## config.mk

```make
export PLATFORM = asap7
export DESIGN_NAME = hdlverifier_trigger_sequencer
export DESIGN_NICKNAME = d
export VERILOG_FILES = /design/src/rtl/hdlverifier_trigger_sequencer.sv
export SDC_FILE = /design/constraint.sdc
export NUM_CORES = 1
export LEC_CHECK = 0
export ABC_AREA = 1
export BUFFER_PORTS_ARGS = -buffer_cell BUFx2_ASAP7_75t_R
export CAP_MARGIN = 20
export CORE_AREA = 0.5 0.5 14.8 15
export CORNER = BC
export CTS_CLUSTER_SIZE = 12
export DETAILED_ROUTE_END_ITERATION = 10
export DIE_AREA = 0 0 15.3 15.5
export GPL_ROUTABILITY_DRIVEN = 0
export PLACE_DENSITY_LB_ADDON = 0.2
export REMOVE_ABC_BUFFERS = 1
export SETUP_SLACK_MARGIN = 50.0
export SYNTH_ARGS = -nofsm -noshare
export SYNTH_HDL_FRONTEND = slang
export SYNTH_SLANG_ARGS = --single-unit
```

## constraint.sdc

```tcl
# times in ps, capacitances in fF
create_clock -name clk -period 470 [get_ports clk]
set_clock_uncertainty 20 [all_clocks]
set_input_delay 23.5 -clock clk [delete_from_list [all_inputs] [get_ports clk]]
set_output_delay 23.5 -clock clk [all_outputs]
set_load 5 [all_outputs]
```

## src/rtl/hdlverifier_trigger_sequencer.sv

```systemverilog
// Multi-stage masked-compare trigger sequencer feeding the capture buffer.
// Stages are evaluated in order on clk_enable cycles; the final stage fires a trigger pulse.
module hdlverifier_trigger_sequencer #(
  parameter int DATA_WIDTH = 8,
  parameter int NUM_STAGES = 3,
  parameter int CNT_WIDTH  = 8
) (
  input  logic                             clk,
  input  logic                             reset_n,
  input  logic                             clk_enable,
  input  logic                             run,
  input  logic [DATA_WIDTH-1:0]            data_in,
  input  logic [NUM_STAGES*DATA_WIDTH-1:0] cfg_value,
  input  logic [NUM_STAGES*DATA_WIDTH-1:0] cfg_mask,
  input  logic [NUM_STAGES*2-1:0]          cfg_mode,
  input  logic [NUM_STAGES*CNT_WIDTH-1:0]  cfg_count,
  input  logic [1:0]                       cfg_last,
  input  logic                             cfg_rearm,
  output logic                             trigger,
  output logic                             armed,
  output logic [1:0]                       stage,
  output logic [CNT_WIDTH-1:0]             fired_count
);

  localparam logic [1:0] S_IDLE  = 2'd0;
  localparam logic [1:0] S_ARMED = 2'd1;
  localparam logic [1:0] S_FIRED = 2'd2;

  logic [1:0]                       state_q, state_d;
  logic                             run_q;
  logic [NUM_STAGES*DATA_WIDTH-1:0] value_q, mask_q;
  logic [NUM_STAGES*2-1:0]          mode_q;
  logic [NUM_STAGES*CNT_WIDTH-1:0]  count_q;
  logic [1:0]                       last_q;
  logic                             rearm_q;
  logic [1:0]                       stage_q, stage_d;
  logic [CNT_WIDTH-1:0]             occ_q, occ_d;
  logic                             prev_q, prev_d;
  logic                             first_q, first_d;
  logic                             trig_q, trig_d;
  logic [CNT_WIDTH-1:0]             fcnt_q, fcnt_d;

  logic                  run_rise;
  logic [DATA_WIDTH-1:0] sel_val, sel_mask;
  logic [1:0]            sel_mode;
  logic [CNT_WIDTH-1:0]  sel_cnt, cnt_eff;
  logic [CNT_WIDTH:0]    occ_inc;
  logic [1:0]            last_eff;
  logic                  match, evt, done;

  assign run_rise = run & ~run_q;

  always_comb begin
    sel_val  = '0;
    sel_mask = '0;
    sel_mode = '0;
    sel_cnt  = '0;
    for (int k = 0; k < NUM_STAGES; k++) begin
      if (stage_q == 2'(k)) begin
        sel_val  = value_q[k*DATA_WIDTH +: DATA_WIDTH];
        sel_mask = mask_q[k*DATA_WIDTH +: DATA_WIDTH];
        sel_mode = mode_q[k*2 +: 2];
        sel_cnt  = count_q[k*CNT_WIDTH +: CNT_WIDTH];
      end
    end
  end

  always_comb begin
    match   = ((data_in ^ sel_val) & sel_mask) == '0;
    cnt_eff = (sel_cnt == '0) ? CNT_WIDTH'(1) : sel_cnt;
    occ_inc = {1'b0, occ_q} + (CNT_WIDTH+1)'(1);
    done    = occ_inc >= {1'b0, cnt_eff};
    if ({30'd0, last_q} >= NUM_STAGES) last_eff = 2'(NUM_STAGES - 1);
    else                               last_eff = last_q;
    unique case (sel_mode)
      2'b00:   evt = match;
      2'b01:   evt = match & ~prev_q & ~first_q;
      2'b10:   evt = ~match & prev_q & ~first_q;
      default: evt = 1'b1;
    endcase
  end

  always_comb begin
    state_d = state_q;
    stage_d = stage_q;
    occ_d   = occ_q;
    prev_d  = prev_q;
    first_d = first_q;
    trig_d  = trig_q;
    fcnt_d  = fcnt_q;
    // a low run wins over anything else, including a fire this cycle
    if (!run) begin
      state_d = S_IDLE;
      stage_d = '0;
      occ_d   = '0;
      prev_d  = 1'b0;
      first_d = 1'b1;
      trig_d  = 1'b0;
    end else if (run_rise) begin
      state_d = S_ARMED;
      stage_d = '0;
      occ_d   = '0;
      prev_d  = 1'b0;
      first_d = 1'b1;
      trig_d  = 1'b0;
      fcnt_d  = '0;
    end else begin
      if (trig_q && clk_enable) trig_d = 1'b0;
      if (state_q == S_ARMED && clk_enable) begin
        prev_d  = match;
        first_d = 1'b0;
        if (evt) begin
          if (!done) begin
            occ_d = occ_inc[CNT_WIDTH-1:0];
          end else if (stage_q < last_eff) begin
            stage_d = stage_q + 2'd1;
            occ_d   = '0;
            first_d = 1'b1;
          end else begin
            trig_d  = 1'b1;
            occ_d   = '0;
            stage_d = '0;
            first_d = (stage_q != 2'd0);
            if (fcnt_q != '1) fcnt_d = fcnt_q + 1'b1;
            if (!rearm_q) state_d = S_FIRED;
          end
        end
      end
    end
  end

  always_ff @(posedge clk or negedge reset_n) begin
    if (!reset_n) begin
      state_q <= S_IDLE;
      run_q   <= 1'b0;
      stage_q <= '0;
      occ_q   <= '0;
      prev_q  <= 1'b0;
      first_q <= 1'b0;
      trig_q  <= 1'b0;
      fcnt_q  <= '0;
    end else begin
      state_q <= state_d;
      run_q   <= run;
      stage_q <= stage_d;
      occ_q   <= occ_d;
      prev_q  <= prev_d;
      first_q <= first_d;
      trig_q  <= trig_d;
      fcnt_q  <= fcnt_d;
    end
  end

  always_ff @(posedge clk or negedge reset_n) begin
    if (!reset_n) begin
      value_q <= '0;
      mask_q  <= '0;
      mode_q  <= '0;
      count_q <= '0;
      last_q  <= '0;
      rearm_q <= 1'b0;
    end else if (run_rise) begin
      value_q <= cfg_value;
      mask_q  <= cfg_mask;
      mode_q  <= cfg_mode;
      count_q <= cfg_count;
      last_q  <= cfg_last;
      rearm_q <= cfg_rearm;
    end
  end

  assign trigger     = trig_q;
  assign armed       = (state_q == S_ARMED);
  assign stage       = stage_q;
  assign fired_count = fcnt_q;

endmodule

```

==> summary.md, run 1 <==
* outcome: finished clean
* Overflow after GRT: 0
* root buffer cell: BUFx4_ASAP7_75t_R
* die height: 15.50 µm
* Period Utilization, post-route: 82.29%
* sequential share of the synthesized area: 39.70%
* worst slack at placement: 84.98 ps
* vias in the first global route: 7468
* WL/cell: 1.612 µm
* drt initial violations: 205
* Max transition margin: 34.14%
* Maximum Capacitance Violations: 0
* Fin Setup TNS: 0 ps
* M4 Routed Length: 201 µm
* instance count after placement with tap cells included: 1045
* synth top area cells: DFFASRHQNx1_ASAP7_75t_R 40%, NOR2x1_ASAP7_75t_R 9.0%, AO21x1_ASAP7_75t_R 7.6%
* detail-routed via count per cell: 6.061
* Design Power: 0.8574 mW
* Global Route Usage Sum: 10.86%
* area of the placeable core: 204.0 µm²
* length of routed wiring on M2: 811 µm
* worst min-delay path category: input pin to asynchronous set/reset pin
* fin crit period: 386.8 ps
* M3 wirelength from detailed routing: 1103 µm
* clock buffers created by TritonCTS: 9
* final-report max-slew violation count: 0
* IO Count: 105
* Mapped Avg Cell Area: 0.1324 µm²
* total die area: 237.2 µm²
* data arrival time of the worst path: 405 ps
* post-route insts no fill: 1337
* die outline width: 15.30 µm
* area of the mapped netlist: 100.3 µm²
* Worst-Skew Late Latency: 51 ps
* Fin. Hold Viols: 0
* layout-stage area growth over the synthesis result: 34.50%
* Critical Path Source Type: register
* Pwr Density: 6359 mW/mm²
* total vias in the final route: 8104
* kind of critical path: register to register
* count of yosys warnings during synthesis: 1
* Fmax: 2586 MHz
* worst-case clock buffer depth: 2
* effective utilization at floorplan: 49.14%
* total iterations of the first detailed-routing run: 4
* remaining antenna violation count: 0
* Fillers: 1101
* peak supply drop: 2.447 mV
* Final #Nets: 1320
* flip-flop cell with the highest count after synthesis: DFFASRHQNx1_ASAP7_75t_R
* Max stage delay cell, worst path: DFFASRHQNx1_ASAP7_75t_R
* Synth Register Bits: 105
* largest fanout on the critical path: 18
* aggregate routed wire length: 2155 µm
* count of final setup violators: 0
* post-layout util: 66.09%
* CP required: 488 ps
* count of antenna diodes in the layout: 0
* Storage cell area: 39.80 µm²
* cell type with the highest aggregate area in the netlist: DFFASRHQNx1_ASAP7_75t_R
* Final Worst Setup Slack: 83.24 ps
* Slew @ Worst Pin: 210.8 ps
* async set-or-reset flop fraction in the synthesized netlist: 100.0%
* post-cts repair resize count: 0
* Yosys cell types: 30
* unrepaired setup endpoints after global routing: false
* crit end category: register
* Clock H-tree levels: 3
* most used standard cell by instance count after synthesis: INVx1_ASAP7_75t_R
* number of instances in the synthesized netlist: 757
* pin count of the biggest net entering global routing: 59
* cell types with the highest counts after synthesis: 113 x INVx1_ASAP7_75t_R, 105 x DFFASRHQNx1_ASAP7_75t_R, 103 x NOR2x1_ASAP7_75t_R
* chain of cells forming the critical path: BUFx3, NAND2x2, NOR2x1, NOR2x1, NAND3x1, AOI21x1, NOR2x1, NAND2x1, NOR2x2, NAND2x2, INVx2, OAI21x1, NOR2x2, AO21x1, NOR2x2
* top-area cell type share of the netlist area: 39.70%
* clk sinks: 105
* footprint of the multi-input gates: 52.05 µm²
* DR DRC count: 0
* CTS tree: built
* worst stage delay on the critical path: 71 ps
* leakage power: 67.42 nW
* HPWL after DPL: 1403 µm
* clock transition at the register clock pins on the worst setup and hold paths after CTS: 24 ps
* fraction of final layout cells with drive strength greater than 1: 37.53%
* number of placement rows: 53
* number of buffers inserted by port buffering: 104
* first-pass GRT wire length: 3341 µm
[per-layer routing]
| metal | up-vias | part of all wire, % | global-route usage (%) |
|---|---|---|---|
| M6 | 0 | 0 | 0 |
| M3 | 457 | 51 | 22.51 |
| M7 | - | 0 | 0 |
| M1 | 3256 | - | - |
| M4 | 67 | 9.3 | 2.470 |
| M2 | 4324 | 38 | 26.55 |
| M5 | 0 | 1.8 | 1.537 |
[repair_timing]
| action | 4_1_cts | 5_1_grt |
|---|---|---|
| endpoints found under the hold margin | 118 | 68 |
| hold buffers | 213 | 64 |
| setup buffers | 0 | 0 |
[power by group]
| group | internal [mW] | switching [mW] |
|---|---|---|
| clock network | 0.0776 | 0.108 |
| logic | 0.159 | 0.187 |
| registers | 0.296 | 0.0286 |
[through the flow]
stage | area [µm²] | hold slack (ps)
after CTS | 130.2 | -26.14
after global placement | 113.0 | 18.27
final | 134.8 | 1.438
after floorplan | 101.6 | -13.40
after detailed placement | 113.0 | 18.44
after global routing | 134.8 | 0.01986
[area by class of cell]
| cell class | instances | area share, % |
|---|---|---|
| multi-input cells | 502 | 38.60 |
| tie cells | 105 | 3.406 |
| repair buffers | 388 | 21.14 |
| flip-flops and latches | 105 | 29.52 |
| clock buffers | 13 | 1.092 |
| inverters | 116 | 3.839 |
| well taps | 106 | 2.292 |
| clock inverters | 2 | 0.1081 |
[cells by family (layout without fill, tap and decap cells)]
| logic type | after synthesis | after routing | synth area share, % |
|---|---|---|---|
| compound gates | 185 | 185 | 19.47 |
| other cells | 1 | 105 | 0.04363 |
| xor+xnor | 14 | 14 | 2.240 |
| flops | 105 | 105 | 39.70 |
| simple gates | 303 | 303 | 30.21 |
| buf+inv | 149 | 519 | 8.333 |
[cell usage in the layout (no fill, tap or decap), drive strengths merged, types with 6 or more instances in the layout]
| cell | Yosys | routed |
|---|---|---|
| AND2 | 11 | 11 |
| AND3 | 57 | 57 |
| AO21 | 87 | 87 |
| AOI21 | 33 | 33 |
| AOI211 | 6 | 6 |
| BUF | 33 | 401 |
| DFFASRHQN | 105 | 105 |
| INV | 116 | 118 |
| NAND2 | 80 | 80 |
| NAND3 | 26 | 26 |
| NOR2 | 112 | 112 |
| NOR3 | 12 | 12 |
| OA21 | 9 | 9 |
| OAI21 | 40 | 40 |
| OAI22 | 7 | 7 |
| TIEHI | 1 | 105 |
| XOR2 | 11 | 11 |
[flip-flops by register name, indices dropped and copies added (netlist names)]
signal	cells
count_q	24
mask_q	24
value_q	24
fired_count	8
occ_q	8
mode_q	6
last_q	2
stage	2
state_q	2
first_q	1
prev_q	1
rearm_q	1
run_q	1
trigger	1
[path summary, 6_finish.rpt]
kind | end | cells past startpoint | startpoint | slack [ps]
hold / removal | fired_count[4]$_DFFE_PN0P_ | 3 | reset_n | 1
setup / recovery | fired_count[5]$_DFFE_PN0P_ | 15 | stage[0]$_DFFE_PN0P_ | 83
max in group asynchronous | value_q[19]$_DFFE_PN0P_ | 4 | reset_n | 314
hold reg to reg | occ_q[6]$_DFFE_PN0P_ | 1 | occ_q[6]$_DFFE_PN0P_ | 20
setup reg to reg | fired_count[5]$_DFFE_PN0P_ | 15 | stage[0]$_DFFE_PN0P_ | 83
min in group clk | value_q[19]$_DFFE_PN0P_ | 5 | cfg_value[19] | 2
[critical path: cells and delay by family (launching register included)]
family / cells / cell delay [ps]
buffers and inverters: 2 / 40
DFF: 1 / 71
and+or+nand+nor: 10 / 173
AOI/OAI and AO/OA: 3 / 63
No activity file was read; power rests on OpenSTA's default activity.
==> run 2: changes to the inputs <==
--- a/config.mk
+++ b/config.mk
@@ -5,14 +5,14 @@
 export SDC_FILE = /design/constraint.sdc
 export NUM_CORES = 1
 export LEC_CHECK = 0
-export ABC_AREA = 1
+export ABC_AREA = 0
 export BUFFER_PORTS_ARGS = -buffer_cell BUFx2_ASAP7_75t_R
 export CAP_MARGIN = 20
-export CORE_AREA = 0.5 0.5 14.8 15
+export CORE_AREA = 0.5 0.5 13.7 13.9
 export CORNER = BC
 export CTS_CLUSTER_SIZE = 12
 export DETAILED_ROUTE_END_ITERATION = 10
-export DIE_AREA = 0 0 15.3 15.5
+export DIE_AREA = 0 0 14.2 14.4
 export GPL_ROUTABILITY_DRIVEN = 0
 export PLACE_DENSITY_LB_ADDON = 0.2
 export REMOVE_ABC_BUFFERS = 1
==> constraint.sdc (replaced) <==
# times in ps, capacitances in fF
create_clock -name clk -period 400 [get_ports clk]
set_clock_uncertainty 20 [all_clocks]
set_input_delay 20 -clock clk [delete_from_list [all_inputs] [get_ports clk]]
set_output_delay 20 -clock clk [all_outputs]
set_load 5 [all_outputs]
==> run 2 against run 1 <==
Net effect: clock power is 18% higher; sequential share of layout area up 2.3 points; hold slack lost 0.21 ps; fmax up 10%; utilization grew 6.1 points; first-iteration DRC count up 0.98%.
==> summary.md, run 2 <==
* pin count of the biggest net entering global routing: 58, -1.7%
* count of antenna diodes in the layout: 0, unchanged
* Overflow after GRT: 0, unchanged
* number of instances in the synthesized netlist: 601, -21%
* data arrival time of the worst path: 368 ps, -36 ps
* cell types with the highest counts after synthesis: 105 x DFFASRHQNx1_ASAP7_75t_R, 95 x AO21x1_ASAP7_75t_R, 66 x INVx1_ASAP7_75t_R
* footprint of the multi-input gates: 39.56 µm², -24%
* chain of cells forming the critical path: BUFx3, BUFx6f, NAND2x1, OA211x2, OA22x2, AO32x1, OR4x1, AND5x1, OR3x2, AND5x2, NAND3x1, AND3x1
* vias in the first global route: 7030, -5.9%
* Storage cell area: 39.80 µm², unchanged
* IO Count: 105, unchanged
* cell type with the highest aggregate area in the netlist: DFFASRHQNx1_ASAP7_75t_R
* kind of cell with the highest combined delay on the critical path: simple AND/OR/NAND/NOR gates
* peak supply drop: 2.340 mV, -4.4%
* Max stage delay cell, worst path: DFFASRHQNx1_ASAP7_75t_R
* kind of critical path: register to register
* root buffer cell: BUFx4_ASAP7_75t_R
* Worst-Skew Late Latency: 52 ps, +2 ps
* cell area after placement: 98.66 µm², -13%
* Fillers: 809, -27%
* crit end category: register
* Design Power: 0.8730 mW, +1.8%
* count of final setup violators: 0, unchanged
* fraction of final layout cells with drive strength greater than 1: 49.47%, +12 points
* clock transition at the register clock pins on the worst setup and hold paths after CTS: 23 ps, about the same
* largest fanout on the critical path: 6, -12
* flip-flop cell with the highest count after synthesis: DFFASRHQNx1_ASAP7_75t_R
* unrepaired setup endpoints after global routing: true
* synth top area cells: DFFASRHQNx1_ASAP7_75t_R 47%, AO21x1_ASAP7_75t_R 9.8%, AND3x1_ASAP7_75t_R 5.9%
* worst min-delay path category: input pin to register
* total vias in the final route: 7886, -2.7%
* count of yosys warnings during synthesis: 1, unchanged
* number of buffers inserted by port buffering: 104, unchanged
* area of the mapped netlist: 85.18 µm², -15%
* post-layout util: 72.16%, +6.1 points
* total die area: 204.5 µm², -14%
* async set-or-reset flop fraction in the synthesized netlist: 100.0%, unchanged
* Period Utilization, post-route: 87.60%, +5.3 points
* Clock H-tree levels: 3, unchanged
* Maximum Capacitance Violations: 0, unchanged
* final-report max-slew violation count: 0, unchanged
* HPWL after DPL: 1280 µm, -8.7%
* clock buffers created by TritonCTS: 9, unchanged
* Pwr Density: 6969 mW/mm², +9.6%
* Fin Setup TNS: 0 ps, unchanged
* DR DRC count: 0, unchanged
* WL/cell: 1.786 µm, +11%
* detail-routed via count per cell: 6.464, +6.6%
* fin crit period: 350.4 ps, -36.36 ps
* CP required: 418 ps, -70 ps
* Mapped Avg Cell Area: 0.1417 µm², +7.0%
* die height: 14.40 µm, -7.1%
* most common library cell in the layout ignoring fill and taps: BUFx2_ASAP7_75t_R
* outcome: finished clean
* Max transition margin: 57.29%, +23 points
* total iterations of the first detailed-routing run: 4, unchanged
* leakage power: 66.06 nW, -2.0%
* drt initial violations: 207, +0.98%
* worst-case clock buffer depth: 2, unchanged
* crit path buf inv count: 2, unchanged
* Fin. Hold Viols: 0, unchanged
* CTS tree: built
* sequential share of the synthesized area: 46.73%, +7.0 points
* Slew @ Worst Pin: 136.7 ps, -74.08 ps
* Final #Nets: 1210, -8.3%
* layout-stage area growth over the synthesis result: 47.07%
* Synth Register Bits: 105, unchanged
* Critical Path Source Type: register
* Global Route Usage Sum: 12.13%, +1.3 points
* Yosys cell types: 37, +23%
* effective utilization at floorplan: 49.06%, -0.079 points
* area of the placeable core: 173.6 µm², -15%
* Fmax: 2854 MHz, +10%
* worst stage delay on the critical path: 51 ps, -20 ps
* worst hold slack: 1.232 ps, -0.2054 ps
* clk sinks: 105, unchanged
* commonest non-fill, non-tap cells in the layout: 399 x BUFx2_ASAP7_75t_R, 105 x DFFASRHQNx1_ASAP7_75t_R, 105 x TIEHIx1_ASAP7_75t_R
* largest registers: count_q (24), mask_q (24), value_q (24)
* die outline width: 14.20 µm, -7.2%
* top-area cell type share of the netlist area: 46.73%, +7.0 points
* most used standard cell by instance count after synthesis: DFFASRHQNx1_ASAP7_75t_R
* aggregate routed wire length: 2179 µm, +1.1%
* first-pass GRT wire length: 3201 µm, -4.2%
* remaining antenna violation count: 0, unchanged
* cell area after layout: 125.3 µm², -7.1%
* number of placement rows: 49, -7.5%
==> run 2: what timing repair did <==
item                                    CTS  global route
setup buffers                            12            11
hold endpoints to repair                134           111
resized for setup                         7            14
hold buffers                            185           108
endpoints found under the setup margin   15            17
cloned                                    2             2
pin swaps                                 4             9
==> run 2: power by group <==
| group | switching, mW | total [mW] | internal [mW] |
|---|---|---|---|
| clock network | 0.149 | 0.220 | 0.0704 |
| logic | 0.123 | 0.281 | 0.159 |
| registers | 0.0264 | 0.372 | 0.346 |
==> run 2: layout make-up <==
type,count,area share [%]
Multi-Input combinational cell,387,31.58
Clock inverter,6,0.6634
Tie cell,105,3.666
Tap cell,98,2.281
Clock buffer,10,0.7914
Inverter,68,2.444
Sequential cell,105,31.77
Timing Repair Buffer,441,26.80
==> run 2: through the flow <==
stage                     std cells  setup slack (ps)
after global placement          884             15.78
after global routing           1220             43.57
after floorplan                 664            -134.3
after detailed placement        884             9.761
after CTS                      1099             48.82
final                          1220             49.60
==> run 2: worst paths after layout <==
path	start	endpoint	slack, ps	cells past startpoint
max reg2reg	stage[1]$_DFFE_PN0P_	fired_count[6]$_DFFE_PN0P_	50	12
min in group asynchronous	reset_n	mask_q[16]$_DFFE_PN0P_	3	4
min	run	run_q$_DFF_PN0_	1	4
max in group asynchronous	reset_n	last_q[1]$_DFFE_PN0P_	270	5
min reg2reg	fired_count[7]$_DFFE_PN0P_	fired_count[7]$_DFFE_PN0P_	24	1
max	stage[1]$_DFFE_PN0P_	fired_count[6]$_DFFE_PN0P_	50	12
==> run 2: cell families (layout without fill, tap and decap cells) <==
logic type | count (synthesis) | count (layout) | share of synthesized area, %
AND/OR/NAND/NOR | 191 | 192 | 20.56
adder cells (fa/ha/maj) | 2 | 2 | 0.3081
AO/OA/AOI/OAI | 188 | 188 | 24.00
other | 1 | 105 | 0.05135
buffers and inverters | 109 | 525 | 7.412
flip-flops | 105 | 105 | 46.73
XOR/XNOR | 5 | 5 | 0.9415
==> run 2: worst register-to-register path, stage delays in order, from the launching register on <==
cell and delay [ps]:
DFFASRHQNx1_ASAP7_75t_R 51, BUFx3_ASAP7_75t_R 22, BUFx6f_ASAP7_75t_R 16, NAND2x1_ASAP7_75t_R 8
OA211x2_ASAP7_75t_R 28, OA22x2_ASAP7_75t_R 19, AO32x1_ASAP7_75t_R 22, OR4x1_ASAP7_75t_R 35
AND5x1_ASAP7_75t_R 23, OR3x2_ASAP7_75t_R 31, AND5x2_ASAP7_75t_R 26, NAND3x1_ASAP7_75t_R 19
AND3x1_ASAP7_75t_R 19
==> run 2: per-layer routing <==
| metal | track usage, % | vias up | wire [µm] |
|---|---|---|---|
| M7 | 0 | - | 0 |
| M6 | 0 | 0 | 0 |
| M5 | 3.223 | 0 | 54 |
| M4 | 2.200 | 73 | 198 |
| M3 | 25.37 | 527 | 1193 |
| M2 | 28.46 | 4298 | 733 |
| M1 | - | 2988 | - |
